==> config.mk <==
export PLATFORM = asap7
export DESIGN_NAME = msdap_ctrl_flat
export DESIGN_NICKNAME = d
export VERILOG_FILES = /design/src/rtl/msdap_ctrl_if.sv /design/src/rtl/msdap_ctrl.sv /design/src/flat_wrapper.sv
export SDC_FILE = /design/constraint.sdc
export NUM_CORES = 1
export LEC_CHECK = 0
export BUFFER_PORTS_ARGS = -buffer_cell BUFx2_ASAP7_75t_R
export CAP_MARGIN = 20
export CORE_UTILIZATION = 55
export CORNER = BC
export DETAILED_ROUTE_END_ITERATION = 12
export PLACE_DENSITY = 0.84
export SYNTH_ARGS = -nofsm -noshare
export SYNTH_HDL_FRONTEND = slang
export SYNTH_SLANG_ARGS = --single-unit
==> constraint.sdc <==
# times in ps, capacitances in fF
create_clock -name Sclk -period 190 [get_ports Sclk]
set_input_delay 19 -clock Sclk [delete_from_list [all_inputs] [get_ports Sclk]]
set_output_delay 19 -clock Sclk [all_outputs]
set_load 2 [all_outputs]
==> src/rtl/msdap_ctrl_if.sv <==
// Signal bundle between the MSDAP controller and its receiver/datapath/memories.
// XAW sets the data-memory address width.
interface msdap_ctrl_if #(
    parameter int XAW = 8
);
    // word_valid and compute_done are single-cycle strobes with no backpressure:
    // a word is taken whenever word_valid is high, and InReady is advisory only.
    logic           Reset;
    logic           word_valid;
    logic [15:0]    data_l;
    logic [15:0]    data_r;
    logic           compute_done;

    logic           InReady;
    logic [3:0]     state;
    logic           rj_we;
    logic [3:0]     rj_addr;
    logic           co_we;
    logic [8:0]     co_addr;
    logic           x_we;
    logic           x_clr;
    logic [XAW-1:0] x_addr;
    logic           compute_start;
    logic           overrun;

    modport slave (
        input  Reset, word_valid, data_l, data_r, compute_done,
        output InReady, state, rj_we, rj_addr, co_we, co_addr,
               x_we, x_clr, x_addr, compute_start, overrun
    );

    modport master (
        output Reset, word_valid, data_l, data_r, compute_done,
        input  InReady, state, rj_we, rj_addr, co_we, co_addr,
               x_we, x_clr, x_addr, compute_start, overrun
    );
endinterface

==> src/rtl/msdap_ctrl.sv <==
// MSDAP control FSM: data-memory sweep, Rj/coefficient load, sample dispatch and clear.
// Define SLEEP_EN to add zero-run detection and the SLEEPING state.
module msdap_ctrl #(
    parameter int ZERO_LIMIT = 800,
    parameter int XAW        = 8
) (
    input logic         Sclk,
    input logic         Start,
    msdap_ctrl_if.slave bus
);

    typedef enum logic [3:0] {
        INIT     = 4'd0,
        WAIT_RJ  = 4'd1,
        READ_RJ  = 4'd2,
        WAIT_CO  = 4'd3,
        READ_CO  = 4'd4,
        WAIT_IN  = 4'd5,
        WORKING  = 4'd6,
        CLEARING = 4'd7,
        SLEEPING = 4'd8
    } state_e;

    state_e         state_q, state_d;
    logic [XAW:0]   sweep_q, sweep_d;
    logic [3:0]     rj_cnt_q, rj_cnt_d;
    logic [8:0]     co_cnt_q, co_cnt_d;
    logic [XAW-1:0] wptr_q, wptr_d;
    logic           busy_q, busy_d;
    logic           overrun_q, overrun_d;
    logic           rj_we_q, rj_we_d;
    logic [3:0]     rj_addr_q, rj_addr_d;
    logic           co_we_q, co_we_d;
    logic [8:0]     co_addr_q, co_addr_d;
    logic           x_we_q, x_we_d;
    logic           x_clr_q, x_clr_d;
    logic [XAW-1:0] x_addr_q, x_addr_d;
    logic           cs_q, cs_d;
    logic           store;
    logic           clear_req;

`ifdef SLEEP_EN
    localparam int            ZW   = $clog2(ZERO_LIMIT + 1);
    localparam logic [ZW-1:0] ZLIM = ZW'(ZERO_LIMIT);

    logic [ZW-1:0] zero_q, zero_d;
    logic [ZW-1:0] zero_inc;
    logic          sample_zero;

    assign sample_zero = (bus.data_l == 16'd0) && (bus.data_r == 16'd0);
    assign zero_inc    = (zero_q == ZLIM) ? zero_q : zero_q + {{(ZW-1){1'b0}}, 1'b1};
`else
    // Sample data only matters for zero-run detection, which this build omits.
    logic unused_ok;
    assign unused_ok = (^{bus.data_l, bus.data_r}) ^ (ZERO_LIMIT == 0);
`endif

    always_comb begin
        state_d   = state_q;
        sweep_d   = sweep_q;
        rj_cnt_d  = rj_cnt_q;
        co_cnt_d  = co_cnt_q;
        wptr_d    = wptr_q;
        busy_d    = busy_q;
        overrun_d = overrun_q;
        rj_we_d   = 1'b0;
        rj_addr_d = rj_addr_q;
        co_we_d   = 1'b0;
        co_addr_d = co_addr_q;
        x_we_d    = 1'b0;
        x_clr_d   = 1'b0;
        x_addr_d  = x_addr_q;
        cs_d      = 1'b0;
        store     = 1'b0;
        clear_req = 1'b0;
`ifdef SLEEP_EN
        zero_d    = zero_q;
`endif

        if (bus.compute_done) busy_d = 1'b0;

        case (state_q)
            INIT, CLEARING: begin
                // Top bit of the sweep counter marks that every entry has been zeroed.
                if (sweep_q[XAW]) begin
                    sweep_d = '0;
                    state_d = (state_q == INIT) ? WAIT_RJ : WAIT_IN;
                end else begin
                    x_we_d   = 1'b1;
                    x_clr_d  = 1'b1;
                    x_addr_d = sweep_q[XAW-1:0];
                    sweep_d  = sweep_q + {{XAW{1'b0}}, 1'b1};
                end
            end
            WAIT_RJ, READ_RJ: begin
                if (bus.word_valid) begin
                    rj_we_d   = 1'b1;
                    rj_addr_d = rj_cnt_q;
                    rj_cnt_d  = rj_cnt_q + 4'd1;
                    state_d   = (rj_cnt_q == 4'd15) ? WAIT_CO : READ_RJ;
                end
            end
            WAIT_CO, READ_CO: begin
                if (bus.word_valid) begin
                    co_we_d   = 1'b1;
                    co_addr_d = co_cnt_q;
                    co_cnt_d  = co_cnt_q + 9'd1;
                    state_d   = (co_cnt_q == 9'd511) ? WAIT_IN : READ_CO;
                end
            end
            WAIT_IN: begin
                if (bus.word_valid) begin
                    store   = 1'b1;
                    state_d = WORKING;
`ifdef SLEEP_EN
                    zero_d  = sample_zero ? zero_inc : '0;
`endif
                end
            end
            WORKING: begin
                if (bus.Reset) begin
                    clear_req = 1'b1;
                end else if (bus.word_valid) begin
                    store = 1'b1;
`ifdef SLEEP_EN
                    zero_d = sample_zero ? zero_inc : '0;
                    if (sample_zero && (zero_inc == ZLIM)) state_d = SLEEPING;
`endif
                end
            end
`ifdef SLEEP_EN
            SLEEPING: begin
                if (bus.Reset) begin
                    clear_req = 1'b1;
                end else if (bus.word_valid && !sample_zero) begin
                    store   = 1'b1;
                    zero_d  = '0;
                    state_d = WORKING;
                end
            end
`endif
            default: state_d = INIT;
        endcase

        if (store) begin
            x_we_d   = 1'b1;
            x_addr_d = wptr_q;
            cs_d     = 1'b1;
            wptr_d   = wptr_q + {{(XAW-1){1'b0}}, 1'b1};
            busy_d   = 1'b1;
            if (busy_q) overrun_d = 1'b1;
        end

        if (clear_req) begin
            state_d = CLEARING;
            sweep_d = '0;
            wptr_d  = '0;
            busy_d  = 1'b0;
`ifdef SLEEP_EN
            zero_d  = '0;
`endif
        end
    end

    always_ff @(posedge Sclk) begin
        if (Start) begin
            state_q   <= INIT;
            sweep_q   <= '0;
            rj_cnt_q  <= '0;
            co_cnt_q  <= '0;
            wptr_q    <= '0;
            busy_q    <= 1'b0;
            overrun_q <= 1'b0;
            rj_we_q   <= 1'b0;
            rj_addr_q <= '0;
            co_we_q   <= 1'b0;
            co_addr_q <= '0;
            x_we_q    <= 1'b0;
            x_clr_q   <= 1'b0;
            x_addr_q  <= '0;
            cs_q      <= 1'b0;
`ifdef SLEEP_EN
            zero_q    <= '0;
`endif
        end else begin
            state_q   <= state_d;
            sweep_q   <= sweep_d;
            rj_cnt_q  <= rj_cnt_d;
            co_cnt_q  <= co_cnt_d;
            wptr_q    <= wptr_d;
            busy_q    <= busy_d;
            overrun_q <= overrun_d;
            rj_we_q   <= rj_we_d;
            rj_addr_q <= rj_addr_d;
            co_we_q   <= co_we_d;
            co_addr_q <= co_addr_d;
            x_we_q    <= x_we_d;
            x_clr_q   <= x_clr_d;
            x_addr_q  <= x_addr_d;
            cs_q      <= cs_d;
`ifdef SLEEP_EN
            zero_q    <= zero_d;
`endif
        end
    end

    assign bus.InReady       = (state_q != INIT) && (state_q != CLEARING);
    assign bus.state         = state_q;
    assign bus.rj_we         = rj_we_q;
    assign bus.rj_addr       = rj_addr_q;
    assign bus.co_we         = co_we_q;
    assign bus.co_addr       = co_addr_q;
    assign bus.x_we          = x_we_q;
    assign bus.x_clr         = x_clr_q;
    assign bus.x_addr        = x_addr_q;
    assign bus.compute_start = cs_q;
    assign bus.overrun       = overrun_q;

endmodule
==> src/flat_wrapper.sv <==
// flat-port wrapper written by rule: the top's interface ports become plain ports
module msdap_ctrl_flat 
#(
    parameter int ZERO_LIMIT = 800,
    parameter int XAW        = 8
)
  (Sclk, Start, bus_Reset, bus_word_valid, bus_data_l, bus_data_r, bus_compute_done, bus_InReady, bus_state, bus_rj_we, bus_rj_addr, bus_co_we, bus_co_addr, bus_x_we, bus_x_clr, bus_x_addr, bus_compute_start, bus_overrun);
  msdap_ctrl_if #(.XAW(XAW)) bus_i ();
  input logic Sclk;
  input logic Start;
  input wire logic [$bits(bus_i.Reset)-1:0] bus_Reset;
  input wire logic [$bits(bus_i.word_valid)-1:0] bus_word_valid;
  input wire logic [$bits(bus_i.data_l)-1:0] bus_data_l;
  input wire logic [$bits(bus_i.data_r)-1:0] bus_data_r;
  input wire logic [$bits(bus_i.compute_done)-1:0] bus_compute_done;
  output wire logic [$bits(bus_i.InReady)-1:0] bus_InReady;
  output wire logic [$bits(bus_i.state)-1:0] bus_state;
  output wire logic [$bits(bus_i.rj_we)-1:0] bus_rj_we;
  output wire logic [$bits(bus_i.rj_addr)-1:0] bus_rj_addr;
  output wire logic [$bits(bus_i.co_we)-1:0] bus_co_we;
  output wire logic [$bits(bus_i.co_addr)-1:0] bus_co_addr;
  output wire logic [$bits(bus_i.x_we)-1:0] bus_x_we;
  output wire logic [$bits(bus_i.x_clr)-1:0] bus_x_clr;
  output wire logic [$bits(bus_i.x_addr)-1:0] bus_x_addr;
  output wire logic [$bits(bus_i.compute_start)-1:0] bus_compute_start;
  output wire logic [$bits(bus_i.overrun)-1:0] bus_overrun;
  assign bus_i.Reset = bus_Reset;
  assign bus_i.word_valid = bus_word_valid;
  assign bus_i.data_l = bus_data_l;
  assign bus_i.data_r = bus_data_r;
  assign bus_i.compute_done = bus_compute_done;
  assign bus_InReady = bus_i.InReady;
  assign bus_state = bus_i.state;
  assign bus_rj_we = bus_i.rj_we;
  assign bus_rj_addr = bus_i.rj_addr;
  assign bus_co_we = bus_i.co_we;
  assign bus_co_addr = bus_i.co_addr;
  assign bus_x_we = bus_i.x_we;
  assign bus_x_clr = bus_i.x_clr;
  assign bus_x_addr = bus_i.x_addr;
  assign bus_compute_start = bus_i.compute_start;
  assign bus_overrun = bus_i.overrun;
  msdap_ctrl #(.ZERO_LIMIT(ZERO_LIMIT), .XAW(XAW)) u_core (.Sclk(Sclk), .Start(Start), .bus(bus_i));
endmodule
=== Word level (Yosys, flattened, before mapping) ===
Cells that the tools add are included.

* Bits in read-only memories: 0
* Memories kept: 0
* Output and inout bits: 32
* Register bits: 62
* Input port bits: 37
* Latch bits: 0
* RAM bits: 0

* Bitwise operators: 3
* Reductions and logical operators: 17
* Multiplexer cells: 24
* Shift-type cells: 0
* $lt $le $gt $ge: 0
* Equal/unequal tests: 20
* Divide/modulo/power cells: 0
* $mul: 0
* $add $sub $neg: 4

{| class="wikitable"
|+ Operator list
! kind !! number
|-
| $mux 8 || 3
|-
| $pmux 4 s5 || 1
|-
| $add 9x1->9 const B || 2
|-
| $eq 4x3->1 const B || 4
|-
| $mux 4 || 4
|-
| $mux 1 || 12
|-
| $reduce_or 2->1 || 6
|-
| $reduce_and 5->1 || 2
|-
| $eq 9x9->1 const B || 1
|-
| $mux 9 || 1
|-
| $ne 3x2->1 const B || 3
|-
| $add 8x1->8 const B || 1
|-
| $eq 4x2->1 const B || 2
|-
| $ne 2x2->1 const B || 4
|-
| $reduce_and 2->1 || 4
|-
| $mux 3 || 2
|-
| $add 4x1->4 const B || 1
|-
| $eq 4x1->1 const B || 1
|-
| $eq 4x4->1 const B || 1
|-
| $logic_not 4->1 || 1
|-
| $ne 2x1->1 const B || 2
|-
| $ne 4x3->1 const B || 1
|-
| $reduce_bool 2->1 || 2
|-
| $reduce_bool 4->1 || 1
|-
| other kinds (4) || 6
|}

=== Logic depth before layout (Yosys ltp) ===
Gate-level depths: netlist of run 1.

* Depth after elaboration: 5
* Depth in mapped cells: 7
* Depth with buffers taken out: 6

=== Worst setup path before layout of run 1 ===
No wires, ideal clock.

* Path kind: register to register
* Start: reg u_core.state_q[1] (netlist: u_core.bus.state[1])
* End: reg u_core.rj_cnt_q[3]
* Setup slack: 9.8 ps
* Buffers on the path: 1
* Setup time: 15.0 ps
* Cell stages (with the launch flop): 7
* Period minus slack after synthesis: 180.2 ps
* Data required time: 175.0 ps
* Arrival: 165.2 ps
* Cells stage by stage: DFFHQNx1 BUFx6f XNOR2x1 OR3x1 OR3x1 XOR2x2 AND2x2

* Cells in the longest elaborated chain, start to end: 3
* Elaborated cells on any way between the ends: 4
* Classes of those cells: 2 x eq/ne; 2 x reduce/logical

{| class="wikitable"
|+ Ends and longest elaborated chain
! element !! RTL line !! RTL
|-
| from (decl) || msdap_ctrl.sv:24 || <nowiki>state_e state_q, state_d;</nowiki>
|-
| from (signal assigned) || msdap_ctrl.sv:186 || <nowiki>state_q <= state_d;</nowiki>
|-
| $eq 4x1->1 or $eq 4x2->1 (tied branches) || msdap_ctrl.sv:82 || <nowiki>case (state_q)</nowiki>
|-
| $reduce_or 2->1 (*) || msdap_ctrl.sv:82 ||
|-
| $reduce_and 2->1 (no line) (*) || - ||
|-
| to (signal assigned) || msdap_ctrl.sv:188 || <nowiki>rj_cnt_q <= rj_cnt_d;</nowiki>
|-
| to (decl) || msdap_ctrl.sv:26 || <nowiki>logic [3:0] rj_cnt_q, rj_cnt_d;</nowiki>
|}

Every way passes the cells marked *; elsewhere a longest branch is shown, timed or not.
A chain may end at the register's enable or synchronous reset.

=== Worst setup path after layout of run 1 ===
* Start: reg u_core.state_q[0] (netlist: u_core.bus.state[0])
* End: reg u_core.sweep_q[5]

* Cells in the longest elaborated chain, start to end: 3
* Elaborated cells on any way between the ends: 6
* Classes of those cells: 2 x eq/ne; 1 x mux; 3 x reduce/logical

{| class="wikitable"
|+ Ends and longest elaborated chain
! element !! RTL line !! RTL
|-
| $eq 4x3->1 || msdap_ctrl.sv:82 ||
|-
| $mux 1 || msdap_ctrl.sv:82 ||
|-
| $reduce_or 2->1 (no line) || - ||
|-
| to (signal assigned) || msdap_ctrl.sv:187 || <nowiki>sweep_q <= sweep_d;</nowiki>
|-
| to (decl) || msdap_ctrl.sv:25 || <nowiki>logic [XAW:0] sweep_q, sweep_d;</nowiki>
|}

Several ways; a longest one is shown, not always the timed one.

==> results of run 1 <==
power by group through the flow:
stage	Sequential [uW]	Clock, uW	Combinational [uW]
6_report	489	553	48.4
5_1_grt	490	569	50.9
4_1_cts	489	553	48.4
3_5_place_dp	509	0	45.9
3_3_place_gp	509	0	45.2
2_1_floorplan	510	0	35.2
sequential cells by signal, indices dropped and copies added, names as in the netlist:
signal	count
u_core.bus.state	3
u_core.wptr_q	8
u_core.bus.rj_addr	4
u_core.bus.co_we	1
u_core.bus.x_we	1
u_core.bus.overrun	1
u_core.bus.x_clr	1
u_core.bus.rj_we	1
u_core.sweep_q	9
u_core.co_cnt_q	9
u_core.bus.compute_start	1
u_core.busy_q	1
u_core.rj_cnt_q	4
u_core.bus.co_addr	9
u_core.bus.x_addr	8
worst max path at each step:
stage	end	slack [ps]	cells past startpoint
3_3_place_gp	u_core.bus.x_addr[1]	-6	5
4_1_cts	u_core.co_cnt_q[5]	0.1	6
6_report	u_core.sweep_q[5]	-3	7
2_1_floorplan	u_core.rj_cnt_q[3]	10	6
3_5_place_dp	u_core.bus.x_addr[4]	-7	5
5_1_grt	bus_InReady	-6	6
per-stage QoR:
step | cell area, um2 | power (uW) | setup WS, ps | setup TNS (ps)
3_3_place_gp | 47.1 | 554 | -6.48 | -40.8
2_1_floorplan | 42.9 | 546 | 9.79 | 0
5_1_grt | 51.3 | 1110 | -5.94 | -66.2
6_report | 51.3 | 1090 | -3.08 | -12.8
3_5_place_dp | 47.1 | 555 | -7.06 | -43.0
4_1_cts | 50.8 | 1090 | 0.136 | 0
cell type report:
cell class	instances	area [um2]	share of cell area
timing repair buffer	67	5.80	0.113
tap	64	1.87	0.0364
inverter	49	2.33	0.0455
sequential	61	17.8	0.347
clock inverter	1	0.0729	0.00142
clock buffer	15	2.55	0.0498
tie	1	0.0437	0.000853
multi-input combinational	201	20.8	0.406
synth_stat cells:
cell type	number
OA21x2	18
INVx3	2
AOI21x1	10
AND3x2	2
AOI211x1	2
INVx1	45
XOR2x2	3
OR2x2	7
OAI21x1	12
OR5x1	1
BUFx2	13
XNOR2x1	1
AO21x1	16
BUFx4f	1
AO32x1	3
OR3x2	1
BUFx3	2
OR4x1	6
OA22x2	1
AND2x4	1
XNOR2x2	3
OR3x1	17
AND2x2	14
BUFx6f	5
OA211x2	23
NAND2x1	19
INVx5	2
OAI22x1	4
NOR2x1	11
TIELOx1	1
AND3x1	21
OR4x2	1
AO21x2	1
AOI221x1	1
NAND2x2	1
AOI22x1	1
DFFHQNx1	61
worst max-delay path, cell delays in order (launching register included):
cell      delay (ps)
DFFHQNx1          42
BUFx6f            16
AND3x1            19
AO21x2            16
BUFx4f            18
NAND2x2           22
OR4x1             35
AOI21x1            9
per-layer routing:
layer / GRT usage / routed length, um / part of all wire
M5: 0.0383 / 29 / 0.039
M2: 0.187 / 289 / 0.38
M3: 0.162 / 368 / 0.49
M7: 0 / 0 / 0
M4: 0.0227 / 65 / 0.086
M6: 0 / 0 / 0
repair_timing:
item,CTS,global route
hold buffers,4,0
hold endpoints to repair,5,0
setup buffers,7,4
resized for setup,5,3
pin swaps,1,3
endpoints found under the setup margin,10,24
logic make-up (layout without fill, tap and decap cells):
logic type / count (synthesis) / after routing
other cells: 1 / 1
flops: 61 / 61
xor+xnor: 7 / 7
compound gates: 92 / 92
simple gates: 102 / 102
buf+inv: 70 / 132
==> impl_results.md, run 1 <==
* Worst Hold Depth at 3
* Psw at 225 uW
* Reg2reg path depth at 7
* Most frequent cells in the layout: 60 x DFFHQNx1, 47 x BUFx2, 45 x INVx1
* Iteration-0 DRC Markers at 65
* Die Area at 117 um2
* H-tree depth at 3
* Max Cap Viol at 0
* Initial Util at 0.567
* PwrDens at 21300 mW/mm2
* Syn Inst Count at 333
* YS warnings at 1
* Post-Syn Area at 42.9 um2
* Fin util at 0.678
* Simple-gate area share of the yosys netlist at 0.215
* Root Buffer: BUFx2
* Reg-to-reg endpoint: u_core.sweep_q[5]
* Total track usage at 0.0837
* Launching point of the worst reg2reg path: u_core.bus.state[0]
* Max-slew violations at 0
* Kind of critical path: register to register
* Hold slack at 1.44 ps
* Largest net degree at the start of global routing at 28
* Router iterations before antenna repair at 4
* Die height at 10.8 um
* Int Power at 866 uW
* Number of top-level pins at 69
* Global route overflow at 0
* Violated checks: negative setup slack
* Final worst path period share at 1.02
* Filler cells at 368
* Worst-Skew Late Latency at 47 ps
* Die width at 10.8 um
* FP Rows at 32
* Synthesis-stage register bit count at 61
* Sequential area share after synthesis at 0.415
* Synth area leaders: DFFHQNx1 42%, OA211x2 6.3%, INVx1 4.6%
* Slew @ Worst Pin at 66.6 ps
* Global-route wire length before repair at 1250 um
* Crit path from: u_core.bus.state[0]
* Finished Layout Cells at 459
* Diode count at 0
* Num CTS Buffers at 9
* Number of global-route vias before repair at 2840
* Via density at 6.60
* Relative slew margins at 0.792
* Crit path launch type: register
* GPL Wtd Cong at 0.512
* Xor and xnor area share after synthesis at 0.0265
* Comb pwr share at 0.044
* Synth Net Count at 370
* Area delta synth->final at 19.6%
* Commonest non-fill, non-tap cell in the layout: DFFHQNx1
* RSZ-0062 raised after global routing: yes
* Worst-path clk slew at 25 ps
* Hold Crit Class: input port to register
* Setup-failing EPs final at 15
* Layout Skew at 4.04 ps
* DR vias at 3029
* Nets at 427
* Hold Startpoint: Start
* Fmax at 5.18 GHz
* Max clock buf depth at 2
* Compound-gate portion of the synthesized area at 0.242
* Maximum fanout along the worst path at 18
* Routed Antenna Nets at 0
* Hold endpoint: u_core.bus.rj_addr[0]
* Adder-cell share of the synthesized area at 0
* Post-synth cell types at 37
* Mapped Avg Cell Area at 0.129 um2
* Critical path required time at 226 ps
* LEAKAGE at 0.0370 uW
* CP arrival at 229 ps
* Flop pwr share at 0.449
* Share of cells above drive strength 1 at 0.418
* Setup ws final at -3.08 ps
* Post-Route WL at 753 um
* Period minus WS final at 193 ps
* Clock share of power at 0.507
* Status: finished with violations
* Core area at 75.6 um2
* Buffers on Ports at 35
* Yosys top cell area share at 0.415
* Cell count after placement at 428
* Detailed-placement wirelength estimate at 516 um
* Final hold viol count at 0
* CTS Sinks at 61
* CTS tree: built
* Maximum vdd ir drop at 0.00643 V
* FF-to-FF setup slack at -3 ps
* Cell taking the most area after synthesis: DFFHQNx1
* Post-route DRC at 0
* Routed len/inst at 1.64 um
* Largest family of logic cells by synthesized area: compound AO/OA/AOI/OAI gates
* Worst setup EP type: register
* Switching Fraction at 0.206
Note: power is estimated with default switching activity, not from simulation.
==> run 2, diff against run 1 <==
--- a/config.mk
+++ b/config.mk
@@ -10,7 +10,7 @@
 export CORE_UTILIZATION = 55
 export CORNER = BC
 export DETAILED_ROUTE_END_ITERATION = 12
-export PLACE_DENSITY = 0.84
+export PLACE_DENSITY_LB_ADDON = 0.05
 export SYNTH_ARGS = -nofsm -noshare
 export SYNTH_HDL_FRONTEND = slang
 export SYNTH_SLANG_ARGS = --single-unit
==> run 2 against run 1 <==
  * The flow now finishes without violations
  * Non-clock buffer count grew 3
  * Clock-buffer cell count shrank 2
  * Sequential cell count is the same
  * Maximum frequency grew 1.9%
  * Cell count grew 0.87%
  * Wire length grew 0.40%
  * Sequential share of layout area grew 0.059 points
  * Utilization shrank 0.12 points
  * Critical path depth is the same
  * Cell area shrank 0.17%
  * Power shrank 12%
  * Die area is the same
==> impl_results.md, run 2 (synthesis gave the netlist of run 1 again) <==
* Status: finished, final reports clean
* Setup ws final at 0.449 ps
* CTS tree: built
* Total track usage at 0.0806
* Die height at 10.8 um
* Diode count at 0
* GPL Wtd Cong at 0.550
* Most frequent cells in the layout: 60 x DFFHQNx1, 47 x BUFx2, 45 x INVx1
* Setup-failing EPs final at 0
* Final worst path period share at 0.998
* Global route overflow at 0
* Maximum fanout along the worst path at 4
* Kind of critical path: register to register
* Via density at 6.47
* LEAKAGE at 0.0371 uW
* Period minus WS final at 190 ps
* M3 wire len at 347 um
* Nets at 431
* CP cell instances: BUFx3 > BUFx3 > XOR2x2 > AOI22x1 > OA211x2 > NAND2x1 > AND3x1
* Initial Util at 0.567
* Post-Route WL at 756 um
* Setup WS pre-CTS at 3.10 ps
* Max Used Layer: M5
* Most frequent CP cell: BUFx3
* Commonest non-fill, non-tap cell in the layout: DFFHQNx1
* Worst setup EP type: register
* Max incr delay on CP at 53 ps
* Root Buffer: BUFx2
* H-tree depth at 3
* Fmax at 5.28 GHz
* Slowest-stage cell, CP: DFFHQNx2
* Num CTS Buffers at 9
* Instance area at placement at 47.3 um2
* Critical path required time at 227 ps
* Iteration-0 DRC Markers at 128
* Worst-path clk slew at 26 ps
* Area delta synth->final at 19.4%
* Layout Skew at 3.88 ps
* CTS Sinks at 61
* Routed Antenna Nets at 0
* Router iterations before antenna repair at 4
* Maximum vdd ir drop at 0.00487 V
* Finished Layout Cells at 463
* Cell count after placement at 430
* Number of global-route vias before repair at 2752
* Finished Cell Area at 51.2 um2
* Core area at 75.6 um2
* Die width at 10.8 um
* Worst-Skew Late Latency at 46 ps
* Max-slew violations at 0
* Final hold viol count at 0
* Post-route DRC at 0
* Max clock buf depth at 2
* PwrDens at 18700 mW/mm2
* CP arrival at 227 ps
* Largest net degree at the start of global routing at 37
* Buffers on Ports at 35
* Max Cap Viol at 0
* Share of cells above drive strength 1 at 0.426
* Routed len/inst at 1.63 um
* Global-route wire length before repair at 1210 um
* M2 WL at 324 um
* Relative slew margins at 0.820
* Slew @ Worst Pin at 57.5 ps
* Routed M4 length at 61 um
* Hold Crit Class: input port to register
* RSZ-0062 raised after global routing: yes
* DR vias at 2995
* Die Area at 117 um2
* FP Rows at 32
* Crit path launch type: register
* FF-to-FF setup slack at 0.4 ps
* Detailed-placement wirelength estimate at 511 um
* Number of top-level pins at 69
[run 2: final timing paths]
check | start | end | cells past startpoint
max reg2reg | u_core.bus.state[2] | u_core.bus.state[0] | 7
min | bus_compute_done | u_core.busy_q | 4
min reg2reg | u_core.co_cnt_q[5] | u_core.co_cnt_q[5] | 1
max | u_core.bus.state[2] | u_core.bus.state[0] | 7
[run 2: metal layers]
| metal | global-route usage | up-vias |
|---|---|---|
| M1 | - | 1240 |
| M2 | 0.192 | 1591 |
| M3 | 0.149 | 136 |
| M4 | 0.0245 | 28 |
| M5 | 0.0294 | 0 |
| M6 | 0 | 0 |
| M7 | 0 | - |
[run 2: cell type report]
class,instances,area [um2]
Clock buffer,13,1.68
Clock inverter,3,0.248
Fill cell,414,24.4
Inverter,49,2.33
Multi-Input combinational cell,202,21.1
Sequential cell,61,17.8
Tap cell,64,1.87
Tie cell,1,0.0437
Timing Repair Buffer,70,6.15
[run 2: critical path, delay by kind of cell, from the launching register on]
family,cells,cell delay [ps]
flops,1,53
buf+inv,2,39
compound gates,2,36
simple gates,2,26
xor+xnor,1,25
[run 2: metrics by stage]
stage               setup TNS, ps  hold slack [ps]  power, uW   util
floorplan                       0             28.7        546      -
global placement                0             40.5        554  0.626
detailed placement              0             40.5        555  0.626
CTS                      -0.00235             2.80        961  0.668
global route                -9.83             1.48        980  0.677
finish                          0             3.62        957  0.677
[run 2: what timing repair did]
| action | 4_1_cts | 5_1_grt |
|---|---|---|
| gates cloned | 0 | 3 |
| hold endpoints to repair | 7 | 0 |
| hold buffers | 3 | 0 |
| setup endpoints to repair | 1 | 16 |
| setup buffers | 9 | 2 |
| gates resized for setup | 7 | 6 |
| pin swaps | 3 | 6 |
[run 2: power breakdown]
group          internal (uW)  switching [uW]  leakage [uW]
Clock                    226             194       0.00157
Combinational           20.4            27.1        0.0255
Sequential               487            2.57        0.0101
Total                    733             224        0.0371
==> run 3, diff against run 2 <==
==> constraint.sdc (replaced) <==
# times in ps, capacitances in fF
create_clock -name Sclk -period 192 [get_ports Sclk]
set_input_delay 19.2 -clock Sclk [delete_from_list [all_inputs] [get_ports Sclk]]
set_output_delay 19.2 -clock Sclk [all_outputs]
set_load 2 [all_outputs]
==> run 3 against run 2 <==
  * Wire length decreased by 4.2%
  * Combinational power about the same
  * Largest cell class unchanged
  * Sequential share of layout area increased by 0.070 points
  * Non-clock buffer count unchanged
  * Sequential cell count unchanged
  * Register-to-register slack improved by 3 ps
  * Highest routed layer unchanged
  * Global-route usage about the same
  * Clock power increased by 13%
  * Critical endpoint is now bus_InReady
  * Clock skew decreased by 0.12 ps
==> impl_results.md, run 3 (synthesis gave the netlist of run 1 again) <==
* Status: finished, final reports clean
* H-tree depth at 3
* Area delta synth->final at 19.2%
* Most frequent CP cell: BUFx6f
* Slowest-stage cell, CP: DFFHQNx1
* FF-to-FF setup slack at 4 ps
* Crit path launch type: register
* Worst Hold Depth at 3
* PwrDens at 19700 mW/mm2
* Worst-path clk slew at 24 ps
* Core area at 75.6 um2
* Root Buffer: BUFx2
* Maximum vdd ir drop at 0.00590 V
* Routed M4 length at 63 um
* Critical path required time at 173 ps
* Diode count at 0
* Commonest non-fill, non-tap cell in the layout: DFFHQNx1
* CTS tree: built
* Filler cells at 426
* Relative slew margins at 0.803
* Layout Skew at 3.76 ps
* CP cell instances: BUFx6f > AND3x1 > AO21x2 > BUFx6f > INVx4 > BUFx6f
* Via density at 6.50
* Setup WS pre-CTS at 5.64 ps
* Detailed-placement wirelength estimate at 512 um
* Share of cells above drive strength 1 at 0.425
* Die width at 10.8 um
* Number of global-route vias before repair at 2761
* FP Rows at 32
* Hold Startpoint: Start
* Global-route wire length before repair at 1200 um
* Initial Util at 0.567
* Total track usage at 0.0808
* Num CTS Buffers at 9
* Pwr Total at 1010 uW
* Setup ws final at 2.98 ps
* Launching point of the worst reg2reg path: u_core.bus.state[1]
* CTS Sinks at 61
* Hold endpoint: u_core.bus.rj_addr[0]
* Router iterations before antenna repair at 4
* Max-slew violations at 0
* Post-route DRC at 0
* Final hold viol count at 0
* Routed Antenna Nets at 0
* Cell family contributing the most delay on the critical path: buffers and inverters
* Multi-input logic area at 20.8 um2
* Hold Crit Class: input port to register
* Die height at 10.8 um
* Hold slack at 2.28 ps
* Post-Route WL at 724 um
* Final worst path period share at 0.984
* Max Cap Viol at 0
* Routed len/inst at 1.57 um
* Nets at 430
* Number of top-level pins at 69
* GPL Wtd Cong at 0.543
* Period minus WS final at 189 ps
* Reg2reg path depth at 7
* CP arrival at 170 ps
* Fin util at 0.676
* Max incr delay on CP at 43 ps
* Iteration-0 DRC Markers at 86
* Crit path buffers/inverters at 4
* Reg-to-reg endpoint: u_core.bus.x_addr[2]
* Setup-failing EPs final at 0
* Die Area at 117 um2
* Worst-Skew Late Latency at 46 ps
* Worst setup EP type: output port
* Slew @ Worst Pin at 63.2 ps
* Fin Setup TNS at 0 ps
* Max Used Layer: M5
* LEAKAGE at 0.0368 uW
* Maximum fanout along the worst path at 4
* Global route overflow at 0
* Max clock buf depth at 2
* Fmax at 5.29 GHz
* M3 wire len at 334 um
* DR vias at 3001
* Register area at 17.8 um2
* Kind of critical path: register to output port
* RSZ-0062 raised after global routing: yes
* M2 WL at 304 um
* Largest net degree at the start of global routing at 28
* Most frequent cells in the layout: 60 x DFFHQNx1, 48 x BUFx2, 45 x INVx1
* Buffers on Ports at 35
==> run 3: cell count changes in the layout (fill, tap and decap cells not counted), sizes merged <==
cell / delta
BUF: +1
INV: -1
NAND2: -1
==> run 3: per-layer routing <==
metal	vias to the layer above	track usage
M4	29	0.0266
M2	1581	0.194
M1	1238	-
M6	0	0
M5	0	0.0287
M7	-	0
M3	153	0.148
==> run 3: area by class of cell <==
| type | instances | share of cell area |
|---|---|---|
| clock buffers | 14 | 0.0405 |
| inverters | 49 | 0.0457 |
| tie cells | 1 | 0.000856 |
| well taps | 64 | 0.0365 |
| repair buffers | 70 | 0.117 |
| multi-input cells | 201 | 0.407 |
| flip-flops and latches | 61 | 0.349 |
| clock inverters | 2 | 0.00343 |
==> run 3: report_power, final <==
part	leakage, uW	internal, uW	switching, uW	total (uW)
logic	0.0248	20.9	26.8	47.7
registers	0.0101	482	2.43	484
clock network	0.00194	284	191	475
==> run 3: worst min-delay path: cells and delay by family <==
kind	cells	cell delay [ps]
buffers and inverters	2	29
AND/OR/NAND/NOR	1	11
==> run 3: what timing repair did <==
action                     4_1_cts  5_1_grt
setup endpoints to repair        1        6
hold buffers                     4        0
hold endpoints to repair         5        0
setup buffers                    8        3
pin swaps                        2        1
gates resized for setup          6        2
==> run 3: through the flow <==
step                instance area (um2)  instances
global route                       51.1        462
detailed placement                 47.3        431
finish                             51.1        462
CTS                                50.8        459
floorplan                          42.9        333
global placement                   47.3        431
==> run 3: worst max-delay path by stage <==
stage / cells after the start / slack (ps) / endpoint / start
after detailed placement: 5 / 6 / u_core.bus.x_addr[1] / u_core.bus.state[2]
final: 6 / 3 / bus_InReady / u_core.bus.state[1]
after global placement: 5 / 6 / u_core.bus.x_addr[4] / u_core.bus.state[2]
after global routing: 6 / -3 / bus_InReady / u_core.bus.state[1]
after floorplan: 6 / 12 / u_core.rj_cnt_q[3] / u_core.bus.state[1]
after CTS: 6 / 0.2 / bus_InReady / u_core.bus.state[1]
